<file path="src/rtl/dmem_arbiter.sv">
// Two-port data-memory arbiter: port 0 has priority, port 1 has bounded wait, and read returns are routed by tag.
// Optional conflict counter is built only when DMEM_ARB_CONFLICT_CNT_EN is defined.
module dmem_arbiter #(
  parameter int READ_LATENCY = 1,
  parameter int MAX_WAIT     = 4
) (
  input  logic        clk_i,
  input  logic        rst_i,
  input  logic        m0_req_i,
  input  logic [31:0] m0_addr_i,
  input  logic        m0_read_i,
  input  logic [3:0]  m0_wsel_byte_i,
  input  logic [31:0] m0_wdata_i,
  output logic        m0_gnt_o,
  output logic        m0_rvalid_o,
  output logic [31:0] m0_rdata_o,
  input  logic        m1_req_i,
  input  logic [31:0] m1_addr_i,
  input  logic        m1_read_i,
  input  logic [3:0]  m1_wsel_byte_i,
  input  logic [31:0] m1_wdata_i,
  output logic        m1_gnt_o,
  output logic        m1_rvalid_o,
  output logic [31:0] m1_rdata_o,
  output logic        mem_en_o,
  output logic [31:0] mem_addr_o,
  output logic        mem_read_o,
  output logic [3:0]  mem_wsel_byte_o,
  output logic [31:0] mem_wdata_o,
  input  logic [31:0] mem_rdata_i,
  output logic [31:0] conflict_cnt_o
);

  // Handshake: a request is accepted in the cycle its gnt is high; a denied
  // requester holds req and payload stable until it sees gnt.

  typedef enum logic {PRIO_M0, FORCE_M1} state_t;

  // A zero-width counter is illegal, so MAX_WAIT=0 keeps one unused bit.
  localparam int CW = (MAX_WAIT > 0) ? $clog2(MAX_WAIT + 1) : 1;
  localparam logic [CW-1:0] CNT_LAST = CW'((MAX_WAIT > 0) ? MAX_WAIT - 1 : 0);

  state_t          state;
  state_t          state_next;
  logic [CW-1:0]   wait_cnt;
  logic [CW-1:0]   wait_next;
  logic            gnt0;
  logic            gnt1;
  logic            rd_issue;

  logic [READ_LATENCY-1:0] pipe_vld;
  logic [READ_LATENCY-1:0] pipe_own;
  logic                    ret_vld;
  logic                    ret_own;

  always_ff @(posedge clk_i or posedge rst_i) begin
    if (rst_i) begin
      state    <= PRIO_M0;
      wait_cnt <= '0;
    end else begin
      state    <= state_next;
      wait_cnt <= wait_next;
    end
  end

  always_comb begin
    state_next = state;
    wait_next  = wait_cnt;
    gnt0       = 1'b0;
    gnt1       = 1'b0;
    if (!rst_i) begin
      case (state)
        PRIO_M0: begin
          gnt0 = m0_req_i;
          gnt1 = m1_req_i & ~m0_req_i;
          if (!m1_req_i || gnt1) begin
            wait_next = '0;
          end else if (MAX_WAIT > 0) begin
            if (wait_cnt == CNT_LAST) begin
              state_next = FORCE_M1;
              wait_next  = '0;
            end else begin
              wait_next = wait_cnt + 1'b1;
            end
          end
        end
        FORCE_M1: begin
          // The forced slot is used once or released; it is never held open.
          gnt1       = m1_req_i;
          state_next = PRIO_M0;
          wait_next  = '0;
        end
        default: begin
          state_next = PRIO_M0;
          wait_next  = '0;
        end
      endcase
    end
  end

  assign m0_gnt_o = gnt0;
  assign m1_gnt_o = gnt1;
  assign mem_en_o = gnt0 | gnt1;

  always_comb begin
    mem_addr_o      = 32'd0;
    mem_read_o      = 1'b0;
    mem_wsel_byte_o = 4'd0;
    mem_wdata_o     = 32'd0;
    if (gnt0) begin
      mem_addr_o      = m0_addr_i;
      mem_read_o      = m0_read_i;
      mem_wsel_byte_o = m0_wsel_byte_i;
      mem_wdata_o     = m0_wdata_i;
    end else if (gnt1) begin
      mem_addr_o      = m1_addr_i;
      mem_read_o      = m1_read_i;
      mem_wsel_byte_o = m1_wsel_byte_i;
      mem_wdata_o     = m1_wdata_i;
    end
  end

  assign rd_issue = (gnt0 & m0_read_i) | (gnt1 & m1_read_i);

  // Owner tag: 0 = port 0, 1 = port 1; meaningful only where valid is set.
  always_ff @(posedge clk_i or posedge rst_i) begin
    if (rst_i) begin
      pipe_vld <= '0;
      pipe_own <= '0;
    end else begin
      pipe_vld[0] <= rd_issue;
      pipe_own[0] <= gnt1;
      for (int i = 1; i < READ_LATENCY; i++) begin
        pipe_vld[i] <= pipe_vld[i-1];
        pipe_own[i] <= pipe_own[i-1];
      end
    end
  end

  assign ret_vld = pipe_vld[READ_LATENCY-1] & ~rst_i;
  assign ret_own = pipe_own[READ_LATENCY-1];

  assign m0_rvalid_o = ret_vld & ~ret_own;
  assign m1_rvalid_o = ret_vld & ret_own;
  assign m0_rdata_o  = m0_rvalid_o ? mem_rdata_i : 32'd0;
  assign m1_rdata_o  = m1_rvalid_o ? mem_rdata_i : 32'd0;

`ifdef DMEM_ARB_CONFLICT_CNT_EN
  logic [31:0] conflict_cnt;

  always_ff @(posedge clk_i or posedge rst_i) begin
    if (rst_i) begin
      conflict_cnt <= 32'd0;
    end else if (m0_req_i && m1_req_i && !(&conflict_cnt)) begin
      conflict_cnt <= conflict_cnt + 32'd1;
    end
  end

  assign conflict_cnt_o = conflict_cnt;
`else
  assign conflict_cnt_o = 32'd0;
`endif

endmodule

</file>
<file path="config.mk">
export PLATFORM = asap7
export DESIGN_NAME = dmem_arbiter
export DESIGN_NICKNAME = d
export VERILOG_FILES = /design/src/rtl/dmem_arbiter.sv
export SDC_FILE = /design/constraint.sdc
export NUM_CORES = 1
export LEC_CHECK = 0
export ABC_AREA = 0
export BUFFER_PORTS_ARGS = -buffer_cell BUFx2_ASAP7_75t_R
export CAP_MARGIN = 20
export CORE_MARGIN = 3
export CORE_UTILIZATION = 31
export CORNER = BC
export CTS_BUF_LIST = BUFx16f_ASAP7_75t_R
export CTS_CLUSTER_DIAMETER = 40
export DETAILED_ROUTE_END_ITERATION = 16
export GPL_TIMING_DRIVEN = 0
export HOLD_SLACK_MARGIN = 6.0
export PLACE_DENSITY_LB_ADDON = 0.3
export SETUP_SLACK_MARGIN = 15.0
export SYNTH_ARGS = -nofsm -noshare
export SYNTH_HDL_FRONTEND = slang
export SYNTH_SLANG_ARGS = --single-unit
</file>
<file path="constraint.sdc">
# times in ps, capacitances in fF
create_clock -name clk_i -period 365 [get_ports clk_i]
set_input_delay 54.75 -clock clk_i [delete_from_list [all_inputs] [get_ports clk_i]]
set_output_delay 54.75 -clock clk_i [all_outputs]
set_load 10 [all_outputs]
</file>
==> results of run 1 <==
==> metrics by stage <==
step	hold slack (ps)	setup WS, ps	area (µm²)	std cells	total power, mW
floorplan	41.4	146	24.9	252	0.165
global placement	46.4	106	49.4	625	0.239
detailed placement	47.4	105	49.4	625	0.240
CTS	38.6	105	50.3	628	0.330
global route	40.7	98.4	50.3	628	0.338
finish	39.2	105	50.3	628	0.330
==> cells in the mapped netlist <==
cell,count,area [µm²]
AND2x2,64,5.60
AND3x1,5,0.437
AND5x1,1,0.117
AO21x1,4,0.350
AO22x1,60,7.87
AO22x2,9,1.31
BUFx2,44,3.21
BUFx3,1,0.0875
BUFx6f,7,1.02
DFFASRHQNx1,6,2.27
INVx1,7,0.306
INVx6,1,0.117
OA211x2,2,0.233
OA21x2,2,0.204
OR3x1,1,0.0875
TIEHIx1,1,0.0437
TIELOx1,1,0.0437
==> worst max-delay path, cell delays in order <==
cell     delay (ps)
BUFx2            20
INVx6            12
OA211x2          44
BUFx6f           22
AO22x2           21
BUFx2            25
==> cell families after synthesis <==
| group | synth area share |
|---|---|
| compound gates | 0.428 |
| flops | 0.0976 |
| buf+inv | 0.203 |
| simple gates | 0.268 |
| other cells | 0.00375 |
==> flip-flops by register name (all words and copies together) (netlist names) <==
signal,count
pipe_vld,1
wait_cnt,3
pipe_own,1
state,1
==> metal layers <==
layer / routed length, µm / vias to the layer above / GRT usage
M7: 0 / - / 0
M6: 0 / 0 / 0
M3: 650 / 453 / 0.159
M2: 497 / 1648 / 0.150
M1: - / 1405 / -
M4: 672 / 148 / 0.176
M5: 288 / 0 / 0.0789
==> where the power goes <==
part / switching [mW] / internal, mW / leakage (nW) / total (mW)
Clock: 0.0148 / 0.0745 / 0.978 / 0.0893
Sequential: 0.000946 / 0.0171 / 0.624 / 0.0180
Combinational: 0.144 / 0.0780 / 29.9 / 0.222
Total: 0.160 / 0.170 / 31.5 / 0.330
==> worst max path at each step <==
stage / start / end / slack (ps) / cells after the start
2_1_floorplan: rst_i / mem_read_o / 146 / 4
3_3_place_gp: rst_i / mem_read_o / 106 / 6
3_5_place_dp: rst_i / mem_read_o / 105 / 6
4_1_cts: rst_i / mem_read_o / 105 / 6
5_1_grt: rst_i / mem_read_o / 98 / 6
6_report: rst_i / mem_addr_o[27] / 105 / 6
==> area by class of cell <==
class | count | area share
Multi-Input combinational cell | 148 | 0.322
Clock buffer | 3 | 0.0191
Buffer | 52 | 0.0857
Tie cell | 38 | 0.0330
Timing Repair Buffer | 311 | 0.450
Sequential cell | 6 | 0.0452
Tap cell | 62 | 0.0359
Inverter | 8 | 0.00840
==> reports/results.tsv, run 1 <==
metric	value	unit
max-cap-violations	0	
syn_area	23.3	µm²
power.leakage	31.5	nW
drv_slew	0	
rrSetupSlack	219	ps
outcome	finished clean	
finClkSkew	0.510	ps
drt_iter0_drc	88	
layout_commonest_cell	BUFx2	
setup.worst_path.class	input port to primary output	
period_needed	260	ps
numCtsBuffers	3	
grt_setup_unrepaired	no	
r2r_start	state	
powerDensity	6550	nW/µm²
gp_congestion	0.632	
drive_gt1_frac	0.784	
die_height	14.7	µm
nets	742	
slew_headroom	0.870	
ir_worst_vdd	2430	µV
arrival	205	ps
avgSynthCellArea	0.108	µm²
timing.final.crit_share	0.713	
die_area	215	µm²
seq_area_frac_synth	0.0976	
core-area	72.3	µm²
portBuffers	311	
ant_nets	0	
synth_seq_cells	6	
via_count	3654	
drt-total-wl	2110	µm
end_kind	primary output	
cts_buffer_depth	2	
syn_inst	216	
drc_errors	0	
cts_setup_buffers	0	
fin_util	0.696	
overflow	0	
crit_path_max_fanout	14	
worstMarginPinSlew	41.6	ps
grt_pass1_wl	2730	µm
cts_hold_buf	0	
layout_common_cells	BUFx2 (355), AND2x2 (64), AO22x1 (60), TIELOx1 (32), AO22x2 (9)	
cp.required	310	ps
num_antenna_cells	0	
grt_max_degree	15	
dp_hpwl	2010	µm
wl_per_cell	3.36	µm
dr.pass1.iters	4	
startpoint_type	input port	
io-pin-count	344	
reg2reg_depth	4	
clkSinkCount	6	
root_buffer	BUFx16f	
grt_pass1_vias	3601	
regArea	2.27	µm²
fmaxAchievable	3840	MHz
setup_viol	0	
rr_endpoint	pipe_vld	
min_path_type	input port to asynchronous set/reset pin	
fill_cells	442	
hold_viol_final	0	
clk_pin_slew	5	ps
cts_tree	done	
fp-row-count	31	
fp.dieW	14.7	µm
synth_warnings	1	
viasPerCell	5.82	
insertion_delay	26	ps
grt.total_usage	0.110	
tns	0	ps
cts_resized	0	
synth_cell_types	17	
cts_htree_levels	1	
multi_input_area	16.2	µm²
start_util	0.322	
synthToLayoutAreaGrowth	116	%
Note: power is estimated with default switching activity, not from simulation.
==> inputs of run 2 (changes only) <==
--- a/config.mk
+++ b/config.mk
@@ -9,7 +9,7 @@
 export BUFFER_PORTS_ARGS = -buffer_cell BUFx2_ASAP7_75t_R
 export CAP_MARGIN = 20
 export CORE_MARGIN = 3
-export CORE_UTILIZATION = 31
+export CORE_UTILIZATION = 26
 export CORNER = BC
 export CTS_BUF_LIST = BUFx16f_ASAP7_75t_R
 export CTS_CLUSTER_DIAMETER = 40
==> constraint.sdc (replaced) <==
# times in ps, capacitances in fF
create_clock -name clk_i -period 214 [get_ports clk_i]
set_input_delay 32.1 -clock clk_i [delete_from_list [all_inputs] [get_ports clk_i]]
set_output_delay 32.1 -clock clk_i [all_outputs]
set_load 10 [all_outputs]
==> run 2 against run 1 <==
Count of clock-buffer cells in the layout did not move. Design area rose by 13%. Non-clock buffer count rose by 2.
==> reports/results.tsv, run 2 (synthesis results as in run 1) <==
metric	value	unit	change
outcome	finished clean		
cts_htree_levels	1		unchanged
startpoint_type	flop		
clkSinkCount	6		unchanged
layout_commonest_cell	BUFx2		
wl_per_cell	3.37	µm	+0.36%
cp.required	182	ps	-128 ps
cpMaxStageDelayCell	DFFASRHQNx1		
via_count	3712		+1.6%
timing.critical_path.from	state		
viasPerCell	5.83		+0.15%
grt.total_usage	0.100		-0.00965
largest_reg_flops	3		unchanged
crit_family	compound AO/OA/AOI/OAI gates		
ant_nets	0		unchanged
numCtsBuffers	3		unchanged
arrival	180	ps	-25 ps
clk_pin_slew	5	ps	about the same
num_antenna_cells	0		unchanged
end_kind	primary output		
cts_tree	done		
core-area	86.3	µm²	+19%
overflow	0		unchanged
dp_hpwl	1950	µm	-3.0%
synthToLayoutAreaGrowth	144	%	
finClkSkew	0.557	ps	+0.0470 ps
drc_errors	0		unchanged
grt_use_m3	0.144		-0.0151
grt_setup_unrepaired	yes		
min_path_type	input port to asynchronous set/reset pin		
placed_cells	631		+0.96%
root_buffer	BUFx16f		
nets	745		+0.40%
max-cap-violations	0		unchanged
grt_pass1_vias	3662		+1.7%
timing.hold.ws	16.2	ps	-23.0 ps
drv_slew	0		unchanged
setup.worst_path.class	flop to primary output		
gp_congestion	0.604		-4.4%
fin_util	0.660		-0.0359
layout_common_cells	BUFx2 (220), BUFx6f (68), BUFx3 (66), AND2x2 (64), AO22x1 (43)		
fp-row-count	34		+9.7%
crit_path_max_fanout	5		-9
hold_viol_final	0		unchanged
dr.pass1.iters	4		unchanged
fp.dieW	15.5	µm	+5.4%
start_util	0.270		-0.0521
critPathBufInv	3		-1
timing.final.crit_share	0.992		
grt_pass1_wl	2820	µm	+3.3%
period_needed	212	ps	
r2r_start	state		
die_height	15.5	µm	+5.4%
power.leakage	41.2	nW	+31%
ir_worst_vdd	3950	µV	+63%
slowest_delay	44	ps	about the same
largest-register	wait_cnt		
drive_gt1_frac	0.821		+0.0363
portBuffers	311		unchanged
fin_ws	1.70	ps	-103 ps
worstMarginPinSlew	38.6	ps	-2.99 ps
drt-total-wl	2150	µm	+1.8%
fmaxAchievable	4710	MHz	
grt.m2_usage	0.142		-0.00838
final_cells	637		+1.4%
p_total	0.621	mW	+88%
post-place-ws	-0.170	ps	-105 ps
io-pin-count	344		unchanged
setup_viol	0		unchanged
busiest_layer	M4		
slew_headroom	0.879		+0.00935
cts_buffer_depth	2		unchanged
powerDensity	10900	nW/µm²	+67%
drt_iter0_drc	59		-33%
die_area	239	µm²	+11%
insertion_delay	26	ps	about the same
crit_chain	INVx1 > OA211x2 > BUFx3 > AO22x1 > BUFx4f		
grt_max_degree	16		+1
m4_usage	0.156		-0.0197
-- run 2: cell count changes in the layout (fill, tap and decap cells not counted), sizes merged --
cell / delta
BUF: +2
OA211: +1
-- run 2: worst register-to-register path, stage by stage, from the launching register on --
cell and delay [ps]:
DFFASRHQNx1 44, AND3x2 32, BUFx2 27, AO22x2 25
-- run 2: path summary, 6_finish.rpt --
check / endpoint / slack [ps] / depth (start not counted)
max in group asynchronous: pipe_own / 184 / 2
min: wait_cnt[1] / 16 / 2
min reg2reg: wait_cnt[2] / 47 / 2
max reg2reg: pipe_vld / 72 / 3
min in group clk_i: pipe_vld / 21 / 2
max: mem_wsel_byte_o[3] / 2 / 5
-- run 2: per-stage QoR --
stage | TNS, ps | cell area [µm²]
CTS | 0 | 55.0
finish | 0 | 56.9
global route | -19.9 | 56.9
floorplan | 0 | 24.9
global placement | -0.630 | 49.5
detailed placement | -0.170 | 49.5
-- run 2: repair_timing --
action	CTS	global route
setup buffers	0	0
pin swaps	8	6
hold buffers	0	0
cloned	3	0
resized for setup	216	74
endpoints found under the setup margin	129	129
-- run 2: metal layers --
layer / routed length [µm] / part of all wire / vias to the layer above
M2: 562 / 0.26 / 1693
M4: 630 / 0.29 / 150
M7: 0 / 0 / -
M6: 0 / 0 / 2
M1: - / - / 1414
M5: 273 / 0.13 / 2
M3: 680 / 0.32 / 451
-- run 2: power breakdown --
part / switching [mW] / internal [mW]
Clock: 0.0253 / 0.127
Combinational: 0.258 / 0.180
Sequential: 0.00170 / 0.0291
Total: 0.285 / 0.336
-- run 2: layout make-up --
cell class	count	area, µm²
buffer	52	4.58
tap	68	1.98
timing repair buffer	313	28.4
tie	38	1.66
fill	425	29.3
multi-input combinational	149	16.6
sequential	6	2.27
inverter	8	0.423
clock buffer	3	0.962
==> inputs of run 3 (changes only) <==
--- a/config.mk
+++ b/config.mk
@@ -8,7 +8,7 @@
 export ABC_AREA = 0
 export BUFFER_PORTS_ARGS = -buffer_cell BUFx2_ASAP7_75t_R
 export CAP_MARGIN = 20
-export CORE_MARGIN = 3
+export CORE_MARGIN = 1.2
 export CORE_UTILIZATION = 26
 export CORNER = BC
 export CTS_BUF_LIST = BUFx16f_ASAP7_75t_R
==> constraint.sdc (replaced) <==
# times in ps, capacitances in fF
create_clock -name clk_i -period 214 [get_ports clk_i]
set_input_delay 10.7 -clock clk_i [delete_from_list [all_inputs] [get_ports clk_i]]
set_output_delay 10.7 -clock clk_i [all_outputs]
set_load 10 [all_outputs]
==> run 3 against run 2 <==
Flip-flop and latch count unchanged. Sequential power about the same. Critical endpoint is now mem_read_o. Count of clock-buffer cells in the layout unchanged. Global-route usage increased by 1.1 points. Utilization decreased by 5.8 points. Combinational power decreased by 11%. Worst setup slack improved by 16 ps. First-iteration DRC count decreased by 20%. Final cell count increased by 0.31%. Critical path depth unchanged. Design area decreased by 8.8%. Sequential share of layout area increased by 0.39 points.
==> reports/results.tsv, run 3 (synthesis results as in run 1) <==
metric	value	unit	change
cts_setup_buffers	0		unchanged
outcome	finished clean		
drt-total-wl	1400	µm	-35%
cts_tree	done		
postPlaceCellArea	49.5	µm²	unchanged
grt_pass1_wl	1960	µm	-31%
end_kind	primary output		
fin_util	0.602		-0.0583
viasPerCell	5.54		-4.9%
rrSetupSlack	51	ps	-22 ps
startpoint_type	flop		
io-pin-count	344		unchanged
portBuffers	311		unchanged
worstMarginPinSlew	42.5	ps	+3.95 ps
grt_max_degree	13		-3
period_needed	197	ps	-15.8 ps
core-area	86.3	µm²	unchanged
cts_htree_levels	1		unchanged
root_buffer	BUFx16f		
reg2reg_depth	5		+2
clkSinkCount	6		unchanged
tns	0	ps	unchanged
slew_headroom	0.867		-0.0124
drv_slew	0		unchanged
numCtsBuffers	3		unchanged
die_area	141	µm²	-41%
stdcell_area	51.9	µm²	-8.8%
cp.required	203	ps	+21 ps
grt_pass1_vias	3720		+1.6%
largest-register	wait_cnt		
fp.dieW	11.9	µm	-23%
drc_errors	0		unchanged
min_path_type	input port to flop		
hold_depth	3		
setup.worst_path.class	flop to primary output		
ir_worst_vdd	3560	µV	-10%
fmaxAchievable	5090	MHz	+8.0%
synthToLayoutAreaGrowth	123	%	
grt.total_usage	0.111		+0.0106
via_count	3542		-4.6%
num_antenna_cells	0		unchanged
largest_reg_flops	3		unchanged
die_height	11.9	µm	-23%
clk_pin_slew	5	ps	about the same
dr.pass1.iters	2		-2
setup_viol	0		unchanged
hold_viol_final	0		unchanged
gp_congestion	0.600		-0.60%
drive_gt1_frac	0.786		-0.0344
nets	747		+0.27%
drt_iter0_drc	47		-20%
crit_path_max_fanout	10		+5
layout_common_cells	BUFx2 (291), BUFx3 (69), AND2x2 (64), AO22x1 (60), TIELOx1 (32)		
overflow	0		unchanged
max-cap-violations	0		unchanged
timing.final.crit_share	0.918		-0.0738
arrival	186	ps	+6 ps
finClkSkew	0.809	ps	+0.253 ps
grt_setup_unrepaired	yes		
insertion_delay	26	ps	about the same
power.leakage	33.5	nW	-19%
wl_per_cell	2.18	µm	-35%
start_util	0.270		unchanged
layout_commonest_cell	BUFx2		
fp-row-count	34		unchanged
ant_nets	0		unchanged
dp_hpwl	1300	µm	-33%
powerDensity	11000	nW/µm²	+1.2%
cts_buffer_depth	2		unchanged
## run 3: cell count changes in the layout (fill, tap and decap cells not counted), sizes merged
cell   before  now
BUF       368  371
OA211       3    2
## run 3: where the power goes
group / switching [mW] / internal [mW]
logic: 0.243 / 0.146
registers: 0.00160 / 0.0291
clock network: 0.0257 / 0.127
total: 0.270 / 0.303
## run 3: per-layer routing
metal,up-vias,routed length (µm),part of all wire,global-route usage
M1,1415,-,-,-
M6,0,0,0,0
M5,0,158,0.11,0.0622
M7,-,0,0,0
M3,405,516,0.37,0.194
M4,146,336,0.24,0.119
M2,1576,384,0.28,0.180
## run 3: timing repair
| item | 4_1_cts | 5_1_grt |
|---|---|---|
| gates resized for setup | 10 | 60 |
| pin swaps | 1 | 1 |
| hold buffers | 5 | 0 |
| endpoints found under the hold margin | 7 | 0 |
| endpoints found under the setup margin | 10 | 68 |
## run 3: critical path, stage by stage, from the launching register on
cell	delay (ps)
DFFASRHQNx1	43
INVx1	10
OA211x2	36
BUFx6f	22
AO22x1	23
BUFx4f	21
## run 3: final timing paths
path | to | startpoint
worst max-delay path | mem_read_o | state
worst min-delay path | pipe_vld | m0_read_i
worst max register to register | pipe_vld | state
worst min register to register | wait_cnt[2] | wait_cnt[2]
max in group asynchronous | wait_cnt[0] | rst_i
min in group asynchronous | pipe_vld | rst_i
## run 3: area by class of cell
class,instances,area [µm²]
fillers,481,34.4
well taps,68,1.98
inverters,8,0.423
flip-flops and latches,6,2.27
multi-input cells,148,16.2
repair buffers,316,24.1
tie cells,38,1.66
clock buffers,3,0.962
plain buffers,52,4.32
## run 3: stage by stage
stage	hold slack [ps]	instances	worst slack [ps]	total power [mW]
after global placement	23.4	631	39.2	0.403
after CTS	15.3	639	14.6	0.562
final	16.9	639	17.5	0.573
after detailed placement	24.1	631	39.2	0.405
after floorplan	-2.62	252	46.0	0.281
after global routing	18.3	639	12.1	0.586
